$ cat src/rtl/boa_pmu_pkg.sv
// Shared definitions for the power-management unit: register map, unlock key, command and FSM encodings.
// No logic; constants and types only.
// Imported by boa_pmu_ctrl and boa_pmu_wdt.
package boa_pmu_pkg;

    // Register byte offsets (bus_addr[1:0] ignored)
    localparam logic [3:0] ADDR_CTRL       = 4'h0;
    localparam logic [3:0] ADDR_WDT_RELOAD = 4'h4;
    localparam logic [3:0] ADDR_WDT_COUNT  = 4'h8;
    localparam logic [3:0] ADDR_STATUS     = 4'hC;

    // Default unlock key expected in wdata[31:16] of CTRL / WDT_RELOAD writes
    localparam logic [15:0] PMU_KEY = 16'hB0A5;

    typedef enum logic [1:0] {
        CMD_NOP  = 2'd0,
        CMD_RST  = 2'd1,
        CMD_SHDN = 2'd2,
        CMD_KICK = 2'd3
    } pmu_cmd_e;

    typedef enum logic [2:0] {
        ST_IDLE     = 3'd0,
        ST_ARM_RST  = 3'd1,
        ST_ARM_SHDN = 3'd2,
        ST_FIRE_RST = 3'd3,
        ST_SHDN     = 3'd4
    } pmu_state_e;

endpackage

$ cat src/rtl/boa_pmu_wdt.sv
// Watchdog down-counter: loads on reload/kick, decrements on tick while enabled and running.
// Latency: count updates on the clock edge after tick/reload; expire is combinational on the decrement to 0.
// No backpressure; a reload in the same cycle as a tick wins and suppresses the decrement.
module boa_pmu_wdt
    import boa_pmu_pkg::*;
#(
    parameter int W = 24
) (
    input  logic         clk,
    input  logic         rst,
    input  logic         enable,
    input  logic         run,
    input  logic         tick,
    input  logic         reload_en,
    input  logic [W-1:0] reload_val,
    output logic [W-1:0] count,
    output logic         expire
);

    logic dec;

    // A count already at zero stays there; expiry is the single 1 -> 0 step
    assign dec    = enable && run && tick && !reload_en && (count != '0);
    assign expire = dec && (count == W'(1));

    // Count register: reload has priority over decrement
    always_ff @(posedge clk) begin
        if (rst) begin
            count <= '0;
        end else if (reload_en) begin
            count <= reload_val;
        end else if (dec) begin
            count <= count - W'(1);
        end
    end

endmodule

$ cat src/rtl/boa_pmu_ctrl.sv
// Power-management controller: keyed register interface, reset/poweroff sequencing FSM, watchdog.
// Latency: bus ack/rdata one cycle after bus_sel; accepted request -> pmu_rst/pmu_shdn after DELAY more cycles.
// Never stalls the bus: every access acks next cycle, unmapped or badly keyed writes are dropped.
module boa_pmu_ctrl
    import boa_pmu_pkg::*;
#(
    parameter int          DELAY = 16,
    parameter int          WDT_W = 24,
    parameter logic [15:0] KEY   = PMU_KEY
) (
    input  logic        clk,
    input  logic        rst,
    input  logic        tick,
    input  logic        bus_sel,
    input  logic        bus_we,
    input  logic [3:0]  bus_addr,
    input  logic [31:0] bus_wdata,
    output logic [31:0] bus_rdata,
    output logic        bus_ack,
    output logic        pmu_rst,
    output logic        pmu_shdn
);

    localparam int RL_W = (WDT_W < 16) ? WDT_W : 16;
    localparam int DCW  = (DELAY > 1) ? $clog2(DELAY) : 1;
    localparam logic [DCW-1:0] DLY_INIT = DCW'(DELAY - 1);

    pmu_state_e       state, state_next;
    logic [DCW-1:0]   dly_ctr;
    logic [WDT_W-1:0] reload_q, wr_reload, wdt_count, wdt_reload_val;
    logic             badkey, last_wdt, wdt_expire, wdt_reload_en;
    logic             armed, shdn_pending;
    logic [31:0]      rd_mux;
    logic [3:0]       reg_off;
    logic             key_ok, ctrl_wr, reload_wr, status_wr, ctrl_ok, reload_ok;
    logic             cmd_rst, cmd_shdn, cmd_kick, sw_taken, wdt_taken;
    pmu_cmd_e         cmd;
    logic             unused_addr_bits;

    // Bus decode
    assign unused_addr_bits = ^bus_addr[1:0];
    assign reg_off   = {bus_addr[3:2], 2'b00};
    assign key_ok    = (bus_wdata[31:16] == KEY);
    assign ctrl_wr   = bus_sel && bus_we && (reg_off == ADDR_CTRL);
    assign reload_wr = bus_sel && bus_we && (reg_off == ADDR_WDT_RELOAD);
    assign status_wr = bus_sel && bus_we && (reg_off == ADDR_STATUS);
    assign ctrl_ok   = ctrl_wr && key_ok;
    assign reload_ok = reload_wr && key_ok;
    assign cmd       = pmu_cmd_e'(bus_wdata[1:0]);
    assign cmd_rst   = ctrl_ok && (cmd == CMD_RST);
    assign cmd_shdn  = ctrl_ok && (cmd == CMD_SHDN);
    assign cmd_kick  = ctrl_ok && (cmd == CMD_KICK);
    assign wr_reload = WDT_W'(bus_wdata[RL_W-1:0]);

    // Which request the FSM actually accepts this cycle (software beats the watchdog)
    assign sw_taken  = ((state == ST_IDLE) && (cmd_rst || cmd_shdn)) ||
                       ((state == ST_ARM_RST) && cmd_shdn);
    assign wdt_taken = (state == ST_IDLE) && wdt_expire && !cmd_rst && !cmd_shdn;

    // Watchdog: a keyed reload write loads the new value, a kick reloads the stored one
    assign wdt_reload_en  = reload_ok || cmd_kick;
    assign wdt_reload_val = reload_ok ? wr_reload : reload_q;

    boa_pmu_wdt #(.W(WDT_W)) u_wdt (
        .clk        (clk),
        .rst        (rst),
        .enable     (reload_q != '0),
        .run        (state == ST_IDLE),
        .tick       (tick),
        .reload_en  (wdt_reload_en),
        .reload_val (wdt_reload_val),
        .count      (wdt_count),
        .expire     (wdt_expire)
    );

    // FSM state register
    always_ff @(posedge clk) begin
        if (rst) state <= ST_IDLE;
        else     state <= state_next;
    end

    // FSM next state: poweroff overrides a pending reset; reset requests never restart a countdown
    always_comb begin
        state_next = state;
        case (state)
            ST_IDLE: begin
                if (cmd_shdn)                  state_next = ST_ARM_SHDN;
                else if (cmd_rst || wdt_expire) state_next = ST_ARM_RST;
            end
            ST_ARM_RST: begin
                if (cmd_shdn)             state_next = ST_ARM_SHDN;
                else if (dly_ctr == '0)   state_next = ST_FIRE_RST;
            end
            ST_ARM_SHDN: if (dly_ctr == '0) state_next = ST_SHDN;
            ST_FIRE_RST: state_next = ST_IDLE;
            ST_SHDN:     state_next = ST_SHDN;
            default:     state_next = ST_IDLE;
        endcase
    end

    // FSM outputs
    always_comb begin
        pmu_rst      = (state == ST_FIRE_RST);
        pmu_shdn     = (state == ST_SHDN);
        armed        = (state == ST_ARM_RST) || (state == ST_ARM_SHDN);
        shdn_pending = (state == ST_ARM_SHDN) || (state == ST_SHDN);
    end

    // Delay counter: reloaded on every accepted transition into an ARM state
    always_ff @(posedge clk) begin
        if (rst) begin
            dly_ctr <= '0;
        end else if ((state == ST_IDLE && state_next != ST_IDLE) ||
                     (state == ST_ARM_RST && state_next == ST_ARM_SHDN)) begin
            dly_ctr <= DLY_INIT;
        end else if (dly_ctr != '0) begin
            dly_ctr <= dly_ctr - DCW'(1);
        end
    end

    // Software-visible registers: reload value, sticky bad-key flag, request cause
    always_ff @(posedge clk) begin
        if (rst) begin
            reload_q <= '0;
            badkey   <= 1'b0;
            last_wdt <= 1'b0;
        end else begin
            if (reload_ok)
                reload_q <= wr_reload;
            if ((ctrl_wr || reload_wr) && !key_ok)
                badkey <= 1'b1;
            else if (status_wr && bus_wdata[0])
                badkey <= 1'b0;
            if (sw_taken)
                last_wdt <= 1'b0;
            else if (wdt_taken)
                last_wdt <= 1'b1;
        end
    end

    // Read mux
    always_comb begin
        rd_mux = 32'd0;
        case (reg_off)
            ADDR_CTRL:       rd_mux = {30'd0, armed, shdn_pending};
            ADDR_WDT_RELOAD: rd_mux = 32'(reload_q);
            ADDR_WDT_COUNT:  rd_mux = 32'(wdt_count);
            ADDR_STATUS:     rd_mux = {29'd0, (reload_q != '0), last_wdt, badkey};
            default:         rd_mux = 32'd0;
        endcase
    end

    // Bus response: single-cycle ack, rdata only driven for reads
    always_ff @(posedge clk) begin
        if (rst) begin
            bus_ack   <= 1'b0;
            bus_rdata <= 32'd0;
        end else begin
            bus_ack   <= bus_sel;
            bus_rdata <= (bus_sel && !bus_we) ? rd_mux : 32'd0;
        end
    end

endmodule

$ cat config.mk
export PLATFORM = ihp-sg13g2
export DESIGN_NAME = boa_pmu_ctrl
export DESIGN_NICKNAME = d
export VERILOG_FILES = /design/src/rtl/boa_pmu_pkg.sv /design/src/rtl/boa_pmu_wdt.sv /design/src/rtl/boa_pmu_ctrl.sv
export SDC_FILE = /design/constraint.sdc
export NUM_CORES = 1
export LEC_CHECK = 0
export ABC_AREA = 0
export BUFFER_PORTS_ARGS = -buffer_cell sg13g2_buf_4
export CORE_UTILIZATION = 52
export CTS_CLUSTER_SIZE = 4
export DETAILED_ROUTE_END_ITERATION = 10
export HOLD_SLACK_MARGIN = 0.03
export PLACE_DENSITY = 0.79
export REMOVE_ABC_BUFFERS = 1
export SYNTH_ARGS = -nofsm -noshare
export SYNTH_HDL_FRONTEND = slang
export SYNTH_HIERARCHICAL = 1
export SYNTH_SLANG_ARGS = --single-unit
$ cat constraint.sdc
create_clock -name clk -period 2 [get_ports clk]
set_input_delay 0.4 -clock clk [delete_from_list [all_inputs] [get_ports clk]]
set_output_delay 0.4 -clock clk [all_outputs]
set_load 0.03 [all_outputs]
# Word-level counts from Yosys, hierarchy flattened
# Cells that the tools add are included.
word_totals:
  word_cells: 87
  out_inout_bits: 35
  ff_bits: 90
classes:
  n_bitwise: 1
  n_eq_ne: 13
  n_reduce_logical: 49
  add_sub_neg: 2
  n_mux: 14
op_table:
  columns: ["operator", "n"]
  rows:
  - ["24-bit case mux with 4 select lines", 1]
  - ["24-bit two-way mux", 3]
  - ["24-bit nonzero test", 2]
  - ["24-bit by 1-bit == test with 1-bit output (second input constant)", 1]
  - ["1-bit logical AND", 24]
  - ["24-bit by 1-bit subtractor with 24-bit output (second input constant)", 1]
  - ["16-bit == test (second input constant)", 1]
  - ["3-bit two-way mux", 5]
  - ["3-bit case mux with 4 select lines", 1]
  - ["3-bit by 2-bit == test with 1-bit output (second input constant)", 3]
  - ["2-bit == test (second input constant)", 4]
  - ["4-bit zero test", 2]
  - ["1-bit logical OR", 8]
  - ["4-bit two-way mux", 2]
  - ["2-bit nonzero test", 3]
  - ["1-bit zero test", 5]
  - ["2-bit by 1-bit == test with 1-bit output (second input constant)", 2]
  - ["4-bit nonzero test", 1]
  - ["2-bit OR reduction", 2]
  - ["4-bit by 1-bit subtractor with 4-bit output (second input constant)", 1]
  - ["3-bit by 1-bit == test with 1-bit output (second input constant)", 1]
  - ["3-bit == test (second input constant)", 1]
  - ["3-bit zero test", 1]
  - ["3-bit nonzero test", 1]
  - ["other kinds (2)", 3]

# Depth between registers and ports, before layout
# Gate-level depths: netlist of run 1.
depth:
  ltp_word: 17
  mapped_depth: 12

# By module
# The synthesis of run 1 kept the hierarchy.
modules_own_cells:
  columns: ["mod", "area_per_inst_um2", "cells_per_inst", "n_inst"]
  rows:
  - ["boa_pmu_ctrl", 5277.3, 319, 1]
  - ["boa_pmu_wdt", 2806.9, 178, 1]

# Least setup slack after synthesis of run 1
# Ideal clock, no wire load.
synth_timing:
  kind: "input port to flip-flop"
  startpoint: "input port bus_addr[2]"
  endpoint: "register dly_ctr[1]"
  stages: 12
  setup_slack_ns: 0.072
  arrival_time_ns: 1.786
  setup_time_ns: 0.142
  path_cell_list: "buf_1 > nand3_1 > buf_1 > buf_1 > o21ai_1 > buf_1 > nor2_1 > nand3_1 > nor4_1 > nor2b_1 > nor3_1 > a221oi_1"
synth_between:
  elab_chain_cells: 17
synth_rtl:
  columns: ["element", "line_no", "rtl"]
  rows:
  - ["start, declared", "boa_pmu_ctrl.sv:16", "input logic [3:0] bus_addr,"]
  - ["4-bit zero test", "boa_pmu_ctrl.sv:44", "assign ctrl_wr = bus_sel && bus_we && (reg_off == ADDR_CTRL);"]
  - ["1-bit logical AND", "boa_pmu_ctrl.sv:44", null]
  - ["1-bit logical AND", "boa_pmu_ctrl.sv:47", "assign ctrl_ok = ctrl_wr && key_ok;"]
  - ["1-bit logical AND", "boa_pmu_ctrl.sv:52", "assign cmd_kick = ctrl_ok && (cmd == CMD_KICK);"]
  - ["1-bit logical OR (*)", "boa_pmu_ctrl.sv:61", "assign wdt_reload_en = reload_ok || cmd_kick;"]
  - ["via wdt_reload_en", "boa_pmu_ctrl.sv:31", "logic badkey, last_wdt, wdt_expire, wdt_reload_en;"]
  - ["1-bit zero test (*)", "boa_pmu_wdt.sv:23", "assign dec = enable && run && tick && !reload_en && (count != '0);"]
  - ["1-bit logical AND (*) (2 in a row)", "boa_pmu_wdt.sv:23", null]
  - ["(+1 left out)", null, null]
  - ["via wdt_expire", "boa_pmu_ctrl.sv:31", null]
  - ["1-bit logical OR (*)", "boa_pmu_ctrl.sv:88", "else if (cmd_rst || wdt_expire) state_next = ST_ARM_RST;"]
  - ["3-bit two-way mux (*)", "boa_pmu_ctrl.sv:88", null]
  - ["3-bit two-way mux (*)", "boa_pmu_ctrl.sv:87", "if (cmd_shdn) state_next = ST_ARM_SHDN;"]
  - ["3-bit case mux with 4 select lines (*)", "boa_pmu_ctrl.sv:85", "case (state)"]
  - ["3-bit by 2-bit == test with 1-bit output / 3-bit nonzero test (equally long branches)", "boa_pmu_ctrl.sv:114, boa_pmu_ctrl.sv:113", null]
  - ["1-bit logical AND, on equally long branches", "boa_pmu_ctrl.sv:114, boa_pmu_ctrl.sv:113", null]
  - ["1-bit logical OR (*)", "boa_pmu_ctrl.sv:113", "end else if ((state == ST_IDLE && state_next != ST_IDLE) ||"]
  - ["4-bit two-way mux / 2-bit nonzero test (equally long branches)", null, null]
  - ["end signal, assigned", "boa_pmu_ctrl.sv:117", "dly_ctr <= dly_ctr - DCW'(1);"]
  - ["end, declared", "boa_pmu_ctrl.sv:29", "logic [DCW-1:0] dly_ctr;"]
# The timed path passes the listed nets; every way through them passes the cells marked *.
# A chain may end at the register's enable or synchronous reset.

==> flow_summary.ini, run 1 <==
[run_status]
status = finished with violations
violations = fanout limit

[floorplan]
initial_core_util = 0.5376
fp.dieH_um = 159.7
coreArea_mm2 = 0.01504
rows = 32
tap_cells = 0
dieArea_mm2 = 0.02550
die_width_um = 159.7
io_pins = 76

[layout]
layout_common_cells = 82 x dfrbpq_1, 82 x tiehi, 67 x buf_4, 46 x o21ai_1, 46 x a21oi_1
syn_to_final_growth_pct = 25.23
fin_nets = 715
diodes = 0
fin_area_mm2 = 0.01012
drive_above_1_share = 0.1399
n_fill_cell = 763

[synthesis]
yosysSeqAreaShare = 0.4969
synth_area_mm2 = 0.008085
synth_comb_area_leader = simple AND/OR/NAND/NOR gates
synth_area_leaders = dfrbpq_1 50%, a21oi_1 5.2%, o21ai_1 5.2%
ys_types = 35
muxShareOfSynthArea = 0.009202
syn_inst = 497
synth_top_area_cell = dfrbpq_1
synth-xor-area-share = 0.02693
synth_top_area_frac = 0.4969
ys_seq_elements = 82
ys_warn_count = 4
syn_area_per_cell_um2 = 16.27
synth-simple-area-share = 0.2581
synth_ff_type = dfrbpq_1
synth_compound_area_frac = 0.1543

[clocking]
cts_setup_buffers = 0
cts_root_buf = buf_4
cts_htree_levels = 4
clkTransAtPathRegs_ns = 0.03
clock_path_buffers = 2
cts_made_buffers = 17
clkLatencyLatePin_ns = 0.34
cts.sinks = 82
cts_tree = done
cts_resized = 0
cts_hold_buffers = 0

[job]
max_cap_viol_count = 0

[worst_setup_path]
path_delay_family = simple AND/OR/NAND/NOR gates
cp_slowest_cell = nor4_1
path_max_fanout = 8
end_kind = flip-flop
crit_buf_inv = 1
arrival_ns = 2.02
crit_path_start_kind = flip-flop
slowest_delay_ns = 0.27
path_cells = nor4_1 -> nand4_1 -> or2_1 -> nand3_1 -> or4_1 -> buf_1 -> nor4_2 -> xnor2_1 -> a21oi_1
cp.required_ns = 2.21
worst-setup-path-type = reg2reg

[timing]
setup_viol = 0
rsz0062_at_grt = no
final.min_clock_period_ns = 1.813
fmax_ghz = 0.5514
max-slew-margin-rel = 0.8136
skew_ns = 0.005921
layout_setup_ws_ns = 0.1866
whs_ns = 0.2333
tightest_slew_ns = 0.4674
fin_crit_sh = 0.9067
hold_viol = 0
drv_fanout = 1
report.final.slew_viol_count = 0

[route]
drt_iter0_markers = 285
antenna_left = 0
routed_wl_um = 16700
wl_per_cell_um = 24.35
drc = 0
post_drt_via_cell_ratio = 5.974
dr.pass1.iters = 5
vias = 4098

[global_route]
grt_max_degree = 17
grt.total_usage = 0.08992
antenna_found_initial = 0
grt_first_pass_wirelength_um = 26380
grt_pass1_vias = 4117
overflow = 0

[placement]
pre_cts_slack_ns = 0.03161
hpwl_um = 13150
io_buffers = 65
gp_congestion = 0.5777
postPlaceCellArea_mm2 = 0.009656

[power_and_ir_drop]
vdd_drop_max_v = 0.01106
p_leak_nw = 362.0
power_per_cell_area_mw_per_mm2 = 338.0

[worst_hold_path]
min_path_type = in2reg
through the flow:
stage	util	total power, mW	TNS (ns)	instances
after global routing	0.6733	3.536	0	686
after floorplan	-	2.299	-8.982	542
after detailed placement	0.6421	2.375	0	655
after CTS	0.6733	3.440	0	686
after global placement	0.6421	2.372	0	655
final	0.6733	3.422	0	686
cells in the mapped netlist (7+ instances only):
master	instances
dfrbpq_1	82
a21oi_1	46
o21ai_1	46
nor2_1	45
buf_1	34
nand2_1	23
nand3_1	23
a22oi_1	21
nor2b_1	21
nor3_1	18
nor4_1	17
and2_1	15
or4_1	13
or2_1	12
a221oi_1	10
inv_1	10
xnor2_1	9
nor4_2	7
layout make-up:
type	count	area, um^2	share of cell area
Timing Repair Buffer	113	1305	0.1289
Sequential cell	82	4017	0.3968
Tie cell	90	653.2	0.06452
Clock buffer	17	391.9	0.03871
Inverter	10	54.43	0.005376
Clock inverter	14	76.20	0.007527
Multi-Input combinational cell	360	3627	0.3582
state kept, by name (all words and copies together), names as in the netlist:
name / count
dly_ctr: 4
bus_rdata: 24
state: 3
bus_ack: 1
last_wdt: 1
u_wdt/count: 24
reload_q: 24
badkey: 1
power breakdown:
part           switching, mW  internal, mW  total, mW
registers           0.000638          2.22       2.22
logic                 0.0824        0.0540      0.136
clock network          0.441         0.624       1.07
total                  0.524          2.90       3.42
worst paths after layout:
path | slack [ns] | cells after the start | endpoint | startpoint
min reg2reg | 0.32 | 1 | reload_q[22] | reload_q[22]
max | 0.19 | 9 | u_wdt/count[19] | reload_q[23]
max reg2reg | 0.19 | 9 | u_wdt/count[19] | reload_q[23]
min | 0.23 | 2 | bus_ack | rst
kinds of logic (layout without fill, tap and decap cells):
| kind of cell | count (synthesis) | in the layout |
|---|---|---|
| AO/OA/AOI/OAI | 126 | 126 |
| XOR/XNOR | 15 | 15 |
| buffers and inverters | 52 | 154 |
| flip-flops | 82 | 82 |
| multiplexers | 3 | 3 |
| other | 3 | 90 |
| AND/OR/NAND/NOR | 216 | 216 |
layer usage:
metal,global-route usage,vias up,share of wire,wire length (um)
Metal4,0.004793,2,0.058,967
Metal3,0.1345,176,0.43,7161
Metal5,0,-,0,0
Metal2,0.2329,1799,0.51,8573
Metal1,-,2121,-,-
No activity file was read; power rests on OpenSTA's default activity.
==> inputs of run 2 (changes only) <==
BUFFER_PORTS_ARGS = -buffer_cell sg13g2_buf_2   (was -buffer_cell sg13g2_buf_4)
GPL_TIMING_DRIVEN = 0   (was not set)
MAX_ROUTING_LAYER = Metal4   (was not set)
==> run 2 against run 1 <==
Against the previous run:
- the flow still finishes with violations (fanout limit)
- power down 0.16%
- utilization down 1.0 points
- register-to-register slack worse by 0.05 ns
- via count up 4.2%
- non-clock buffer count up 17
- sequential share of layout area up 0.63 points
- largest cell class unchanged
- largest power group unchanged
==> flow_summary.ini, run 2 (synthesized netlist as in run 1, its figures left out) <==
[layout]
fin_nets = 732
n_fill_cell = 752
utilization = 0.6628
syn_to_final_growth_pct = 23.27
layout_common_cells = 82 x dfrbpq_1, 82 x tiehi, 72 x buf_2, 53 x buf_1
layoutNonFillerInstCount = 703
diodes = 0
drive_above_1_share = 0.1536
reg_top3 = bus_rdata: 24 flops, reload_q: 24 flops, u_wdt/count: 24 flops

[clocking]
cts_htree_levels = 4
clkTransAtPathRegs_ns = 0.03
cts_root_buf = buf_4
cts_made_buffers = 17
clkLatencyLatePin_ns = 0.34
cts_tree = done
cts.sinks = 82
cts_hold_buffers = 0
clock_path_buffers = 2

[power_and_ir_drop]
p_leak_nw = 365.3
power_frac_clock = 0.313
total_power_mw = 3.416
p_seq_frac = 0.650
vdd_drop_max_v = 0.004528
power_per_cell_area_mw_per_mm2 = 342.8
sw_frac_of_total = 0.1562
internal_power_mw = 2.882
combPwrFrac = 0.037
p_sw_uw = 533.6

[route]
wl_per_cell_um = 25.41
dr_wl_metal3_um = 7863
drt-metal2-wl_um = 9134
vias = 4269
post_drt_via_cell_ratio = 6.073
antenna_left = 0
drt_iter0_markers = 329
drc = 0
dr.pass1.iters = 5
routed_wl_um = 17860
wl_metal4_um = 866

[run_status]
violations = fanout limit
status = finished with violations

[global_route]
grt_pass1_vias = 4135
antenna_found_initial = 0
grt_first_pass_wirelength_um = 27830
overflow = 0
grt_max_degree = 17
grt.total_usage = 0.1325

[placement]
io_buffers = 65
dp.cells = 654
pre_cts_slack_ns = -0.8871
hpwl_um = 13650
gp_congestion = 0.7213

[timing]
setup_viol = 0
max-slew-margin-rel = 0.8424
drv_fanout = 1
tightest_slew_ns = 0.3953
fin_crit_sh = 0.9463
report.final.slew_viol_count = 0
layout_setup_ws_ns = 0.1074
skew_ns = 0.006386
rsz0062_at_grt = no
hold_viol = 0
fmax_ghz = 0.5284
final.min_clock_period_ns = 1.893

[worst_setup_path]
cp.required_ns = 2.21
end_kind = flip-flop
worstReg2RegStart = reload_q[17]
reg2reg_to = u_wdt/count[21]
reg2reg_slack_ns = 0.14
rr_worst_depth = 11
path_max_fanout = 8
crit_path_start_kind = primary input
worst-setup-path-type = in2reg
arrival_ns = 2.11

[floorplan]
tap_cells = 0
initial_core_util = 0.5376
dieArea_mm2 = 0.02550
rows = 32
fp.dieH_um = 159.7
io_pins = 76
die_width_um = 159.7
coreArea_mm2 = 0.01504

[worst_hold_path]
whs_path_depth = 2
min_path_type = in2reg
min_from = bus_sel
hold_path_end = bus_ack

[job]
max_cap_viol_count = 0
## run 2: changes by cell type in the layout (fill, tap and decap cells not counted), sizes merged
cell	previous run	this run
buf	130	147
## run 2: worst max-delay path by stage
stage                   from              end  slack [ns]  cells after the start
6_report         bus_addr[3]  u_wdt/count[10]        0.11                     14
5_1_grt          bus_addr[3]   u_wdt/count[9]       0.004                     14
4_1_cts          bus_addr[3]       dly_ctr[1]        0.02                     14
3_5_place_dp     bus_addr[3]       dly_ctr[1]       -0.89                     14
3_3_place_gp   bus_wdata[28]  u_wdt/count[22]       -1.61                      9
2_1_floorplan  bus_wdata[28]  u_wdt/count[22]       -0.52                      8
## run 2: final cells by class
| type | count | area, um^2 | area share |
|---|---|---|---|
| clock buffer | 17 | 391.9 | 0.03932 |
| clock inverter | 14 | 76.20 | 0.007646 |
| inverter | 10 | 54.43 | 0.005461 |
| multi-input combinational | 360 | 3663 | 0.3676 |
| sequential | 82 | 4017 | 0.4031 |
| tie | 90 | 653.2 | 0.06554 |
| timing repair buffer | 130 | 1110 | 0.1114 |
## run 2: power by group through the flow
stage                     clock network (mW)  logic, mW  registers, mW
after global routing                    1.17      0.140           2.22
final                                   1.07      0.127           2.22
after floorplan                            0     0.0543           2.24
after detailed placement                   0      0.120           2.24
after CTS                               1.09      0.121           2.22
after global placement                     0      0.106           2.24
## run 2: what timing repair did
action | in CTS | in global routing
pin swaps | 4 | 5
setup buffers | 7 | 12
resized for setup | 14 | 6
setup endpoints to repair | 30 | 24
cloned | 0 | 0
## run 2: worst max-delay path: stages
cell	delay, ns
buf_2	0.08
buf_2	0.13
nand3b_1	0.16
buf_1	0.11
nor4_2	0.18
nand4_1	0.16
o21ai_1	0.09
buf_4	0.15
inv_1	0.03
buf_1	0.14
buf_2	0.16
buf_2	0.15
nor2_1	0.11
nor3_2	0.05
## run 2: through the flow
| step | hold WS [ns] | setup TNS, ns | instance area [um^2] |
|---|---|---|---|
| floorplan | 0.2740 | -8.982 | 8352 |
| CTS | 0.2292 | 0 | 9852 |
| detailed placement | 0.3041 | -21.22 | 9282 |
| global route | 0.2128 | 0 | 9967 |
| global placement | 0.3013 | -37.98 | 8941 |
| finish | 0.2423 | 0 | 9967 |
## run 2: routing by layer
layer	vias up	global-route usage	share of wire
Metal5	-	-	0
Metal4	0	0	0.048
Metal1	2151	-	-
Metal2	1939	0.2457	0.51
Metal3	179	0.1471	0.44
==> inputs of run 3 (changes only) <==
SETUP_SLACK_MARGIN = 0.2   (was not set)
==> run 3 against run 2 <==
Against the previous run:
- the flow still finishes with violations (fanout limit)
- clock skew barely moved
- cell count rose by 2.0%
- utilization rose by 1.7 points
- cell area rose by 2.5%
- via count rose by 2.9%
- worst setup slack improved by 0.10 ns
- sequential share of layout area fell by 0.79 points
- count of clock-buffer cells in the layout did not move
- combinational power rose by 4%
- largest power group unchanged
==> flow_summary.ini, run 3 (synthesized netlist as in run 1, its figures left out) <==
[timing]
whs_ns = 0.2432
fmax_ghz = 0.5584
drv_fanout = 1
rsz0062_at_grt = yes
final.min_clock_period_ns = 1.791
max-slew-margin-rel = 0.8502
fin_crit_sh = 0.8955
setup_viol = 0
report.final.slew_viol_count = 0
skew_ns = 0.005986
hold_viol = 0
layout_setup_ws_ns = 0.2091
tightest_slew_ns = 0.3757

[worst_setup_path]
reg2reg_to = dly_ctr[1]
reg2reg_slack_ns = 0.28
worstReg2RegStart = u_wdt/count[12]
arrival_ns = 2.01
crit_path_start_kind = primary input
worst-setup-path-type = in2reg
path_max_fanout = 8
rr_worst_depth = 7
end_kind = flip-flop
cp.required_ns = 2.21

[floorplan]
rows = 32
fp.dieH_um = 159.7
initial_core_util = 0.5376
dieArea_mm2 = 0.02550
coreArea_mm2 = 0.01504
io_pins = 76
tap_cells = 0
die_width_um = 159.7

[layout]
diodes = 0
syn_to_final_growth_pct = 26.35
fin_nets = 746
mostFrequentLayoutCell = tiehi
drive_above_1_share = 0.1799
layout_common_cells = 82 x tiehi, 71 x dfrbpq_1, 70 x buf_2, 62 x buf_1
layoutNonFillerInstCount = 717
reg_top3 = bus_rdata: 24 flops, reload_q: 24 flops, u_wdt/count: 24 flops

[clocking]
cts_made_buffers = 17
clkTransAtPathRegs_ns = 0.04
clkLatencyLatePin_ns = 0.34
cts_htree_levels = 4
cts_tree = done
cts_hold_buffers = 0
cts_root_buf = buf_4
clock_path_buffers = 2
cts.sinks = 82

[power_and_ir_drop]
power_per_cell_area_mw_per_mm2 = 335.3
p_leak_nw = 355.8
total_power_mw = 3.425
vdd_drop_max_v = 0.004323

[placement]
hpwl_um = 13650
pre_cts_slack_ns = -0.8871
gp_congestion = 0.7213
io_buffers = 65
dp.cells = 654

[route]
drt_iter0_markers = 349
antenna_left = 0
drc = 0
post_drt_via_cell_ratio = 6.128
dr.pass1.iters = 5
routed_wl_um = 18670
wl_per_cell_um = 26.03
vias = 4394

[run_status]
violations = fanout limit
status = finished with violations

[global_route]
overflow = 0
grt_max_degree = 17
antenna_found_initial = 0
grt_first_pass_wirelength_um = 28040
grt_pass1_vias = 4164
grt.total_usage = 0.1337

[worst_hold_path]
whs_path_depth = 2
min_from = bus_sel
min_path_type = in2reg
hold_path_end = bus_ack

[job]
max_cap_viol_count = 0
run 3: changes by cell type in the layout (fill, tap and decap cells not counted), moves of 2 or more:
cell      change
dfrbpq_2     +11
buf_4         +2
nor4_1        -2
buf_8         +5
nor4_2        +2
buf_1         +9
buf_2         -2
dfrbpq_1     -11
run 3: worst max-delay path by stage:
stage	start	end	slack, ns	depth (start not counted)
floorplan	bus_wdata[28]	u_wdt/count[22]	-0.52	8
global placement	bus_wdata[28]	u_wdt/count[22]	-1.61	9
detailed placement	bus_addr[3]	dly_ctr[1]	-0.89	14
CTS	bus_wdata[23]	u_wdt/count[13]	0.21	12
global route	bus_addr[3]	u_wdt/count[12]	0.15	14
finish	bus_addr[3]	u_wdt/count[12]	0.21	14
run 3: final cells by class:
class,count,area (um^2)
Inverter,10,56.25
Clock buffer,17,391.9
Timing Repair Buffer,144,1305
Fill cell,733,4823
Sequential cell,82,4037
Multi-Input combinational cell,360,3696
Tie cell,90,653.2
Clock inverter,14,76.20
run 3: power breakdown:
| group | internal [mW] | total, mW | switching [mW] |
|---|---|---|---|
| combinational | 0.0416 | 0.132 | 0.0899 |
| clock | 0.625 | 1.07 | 0.449 |
| sequential | 2.22 | 2.22 | 0.000686 |
run 3: timing repair:
| item | 4_1_cts | 5_1_grt |
|---|---|---|
| setup buffers | 12 | 20 |
| pin swaps | 6 | 12 |
| endpoints found under the setup margin | 30 | 24 |
| endpoints found under the hold margin | 0 | 0 |
| resized for setup | 23 | 28 |
run 3: metal layers:
metal	part of all wire	vias to the layer above	wire length, um	GRT usage
Metal1	-	2184	-	-
Metal2	0.51	2004	9501	0.2496
Metal3	0.43	206	8018	0.1472
Metal4	0.061	0	1145	0
Metal5	0	-	0	-
run 3: per-stage QoR:
stage                     utilization  cell area (um^2)  setup TNS (ns)
after global placement         0.5946              8941          -37.98
after detailed placement       0.6173              9282          -21.22
after floorplan                     -              8352          -8.982
after global routing           0.6793             10220               0
final                          0.6793             10220               0
after CTS                      0.6608              9937               0
run 3: worst max-delay path: stages:
cell	delay [ns]
buf_2	0.09
buf_8	0.10
nand3b_1	0.14
buf_1	0.12
nor4_2	0.16
nand4_1	0.16
o21ai_1	0.10
buf_4	0.15
inv_1	0.04
buf_2	0.12
buf_4	0.12
buf_2	0.14
o21ai_1	0.12
a21oi_1	0.06
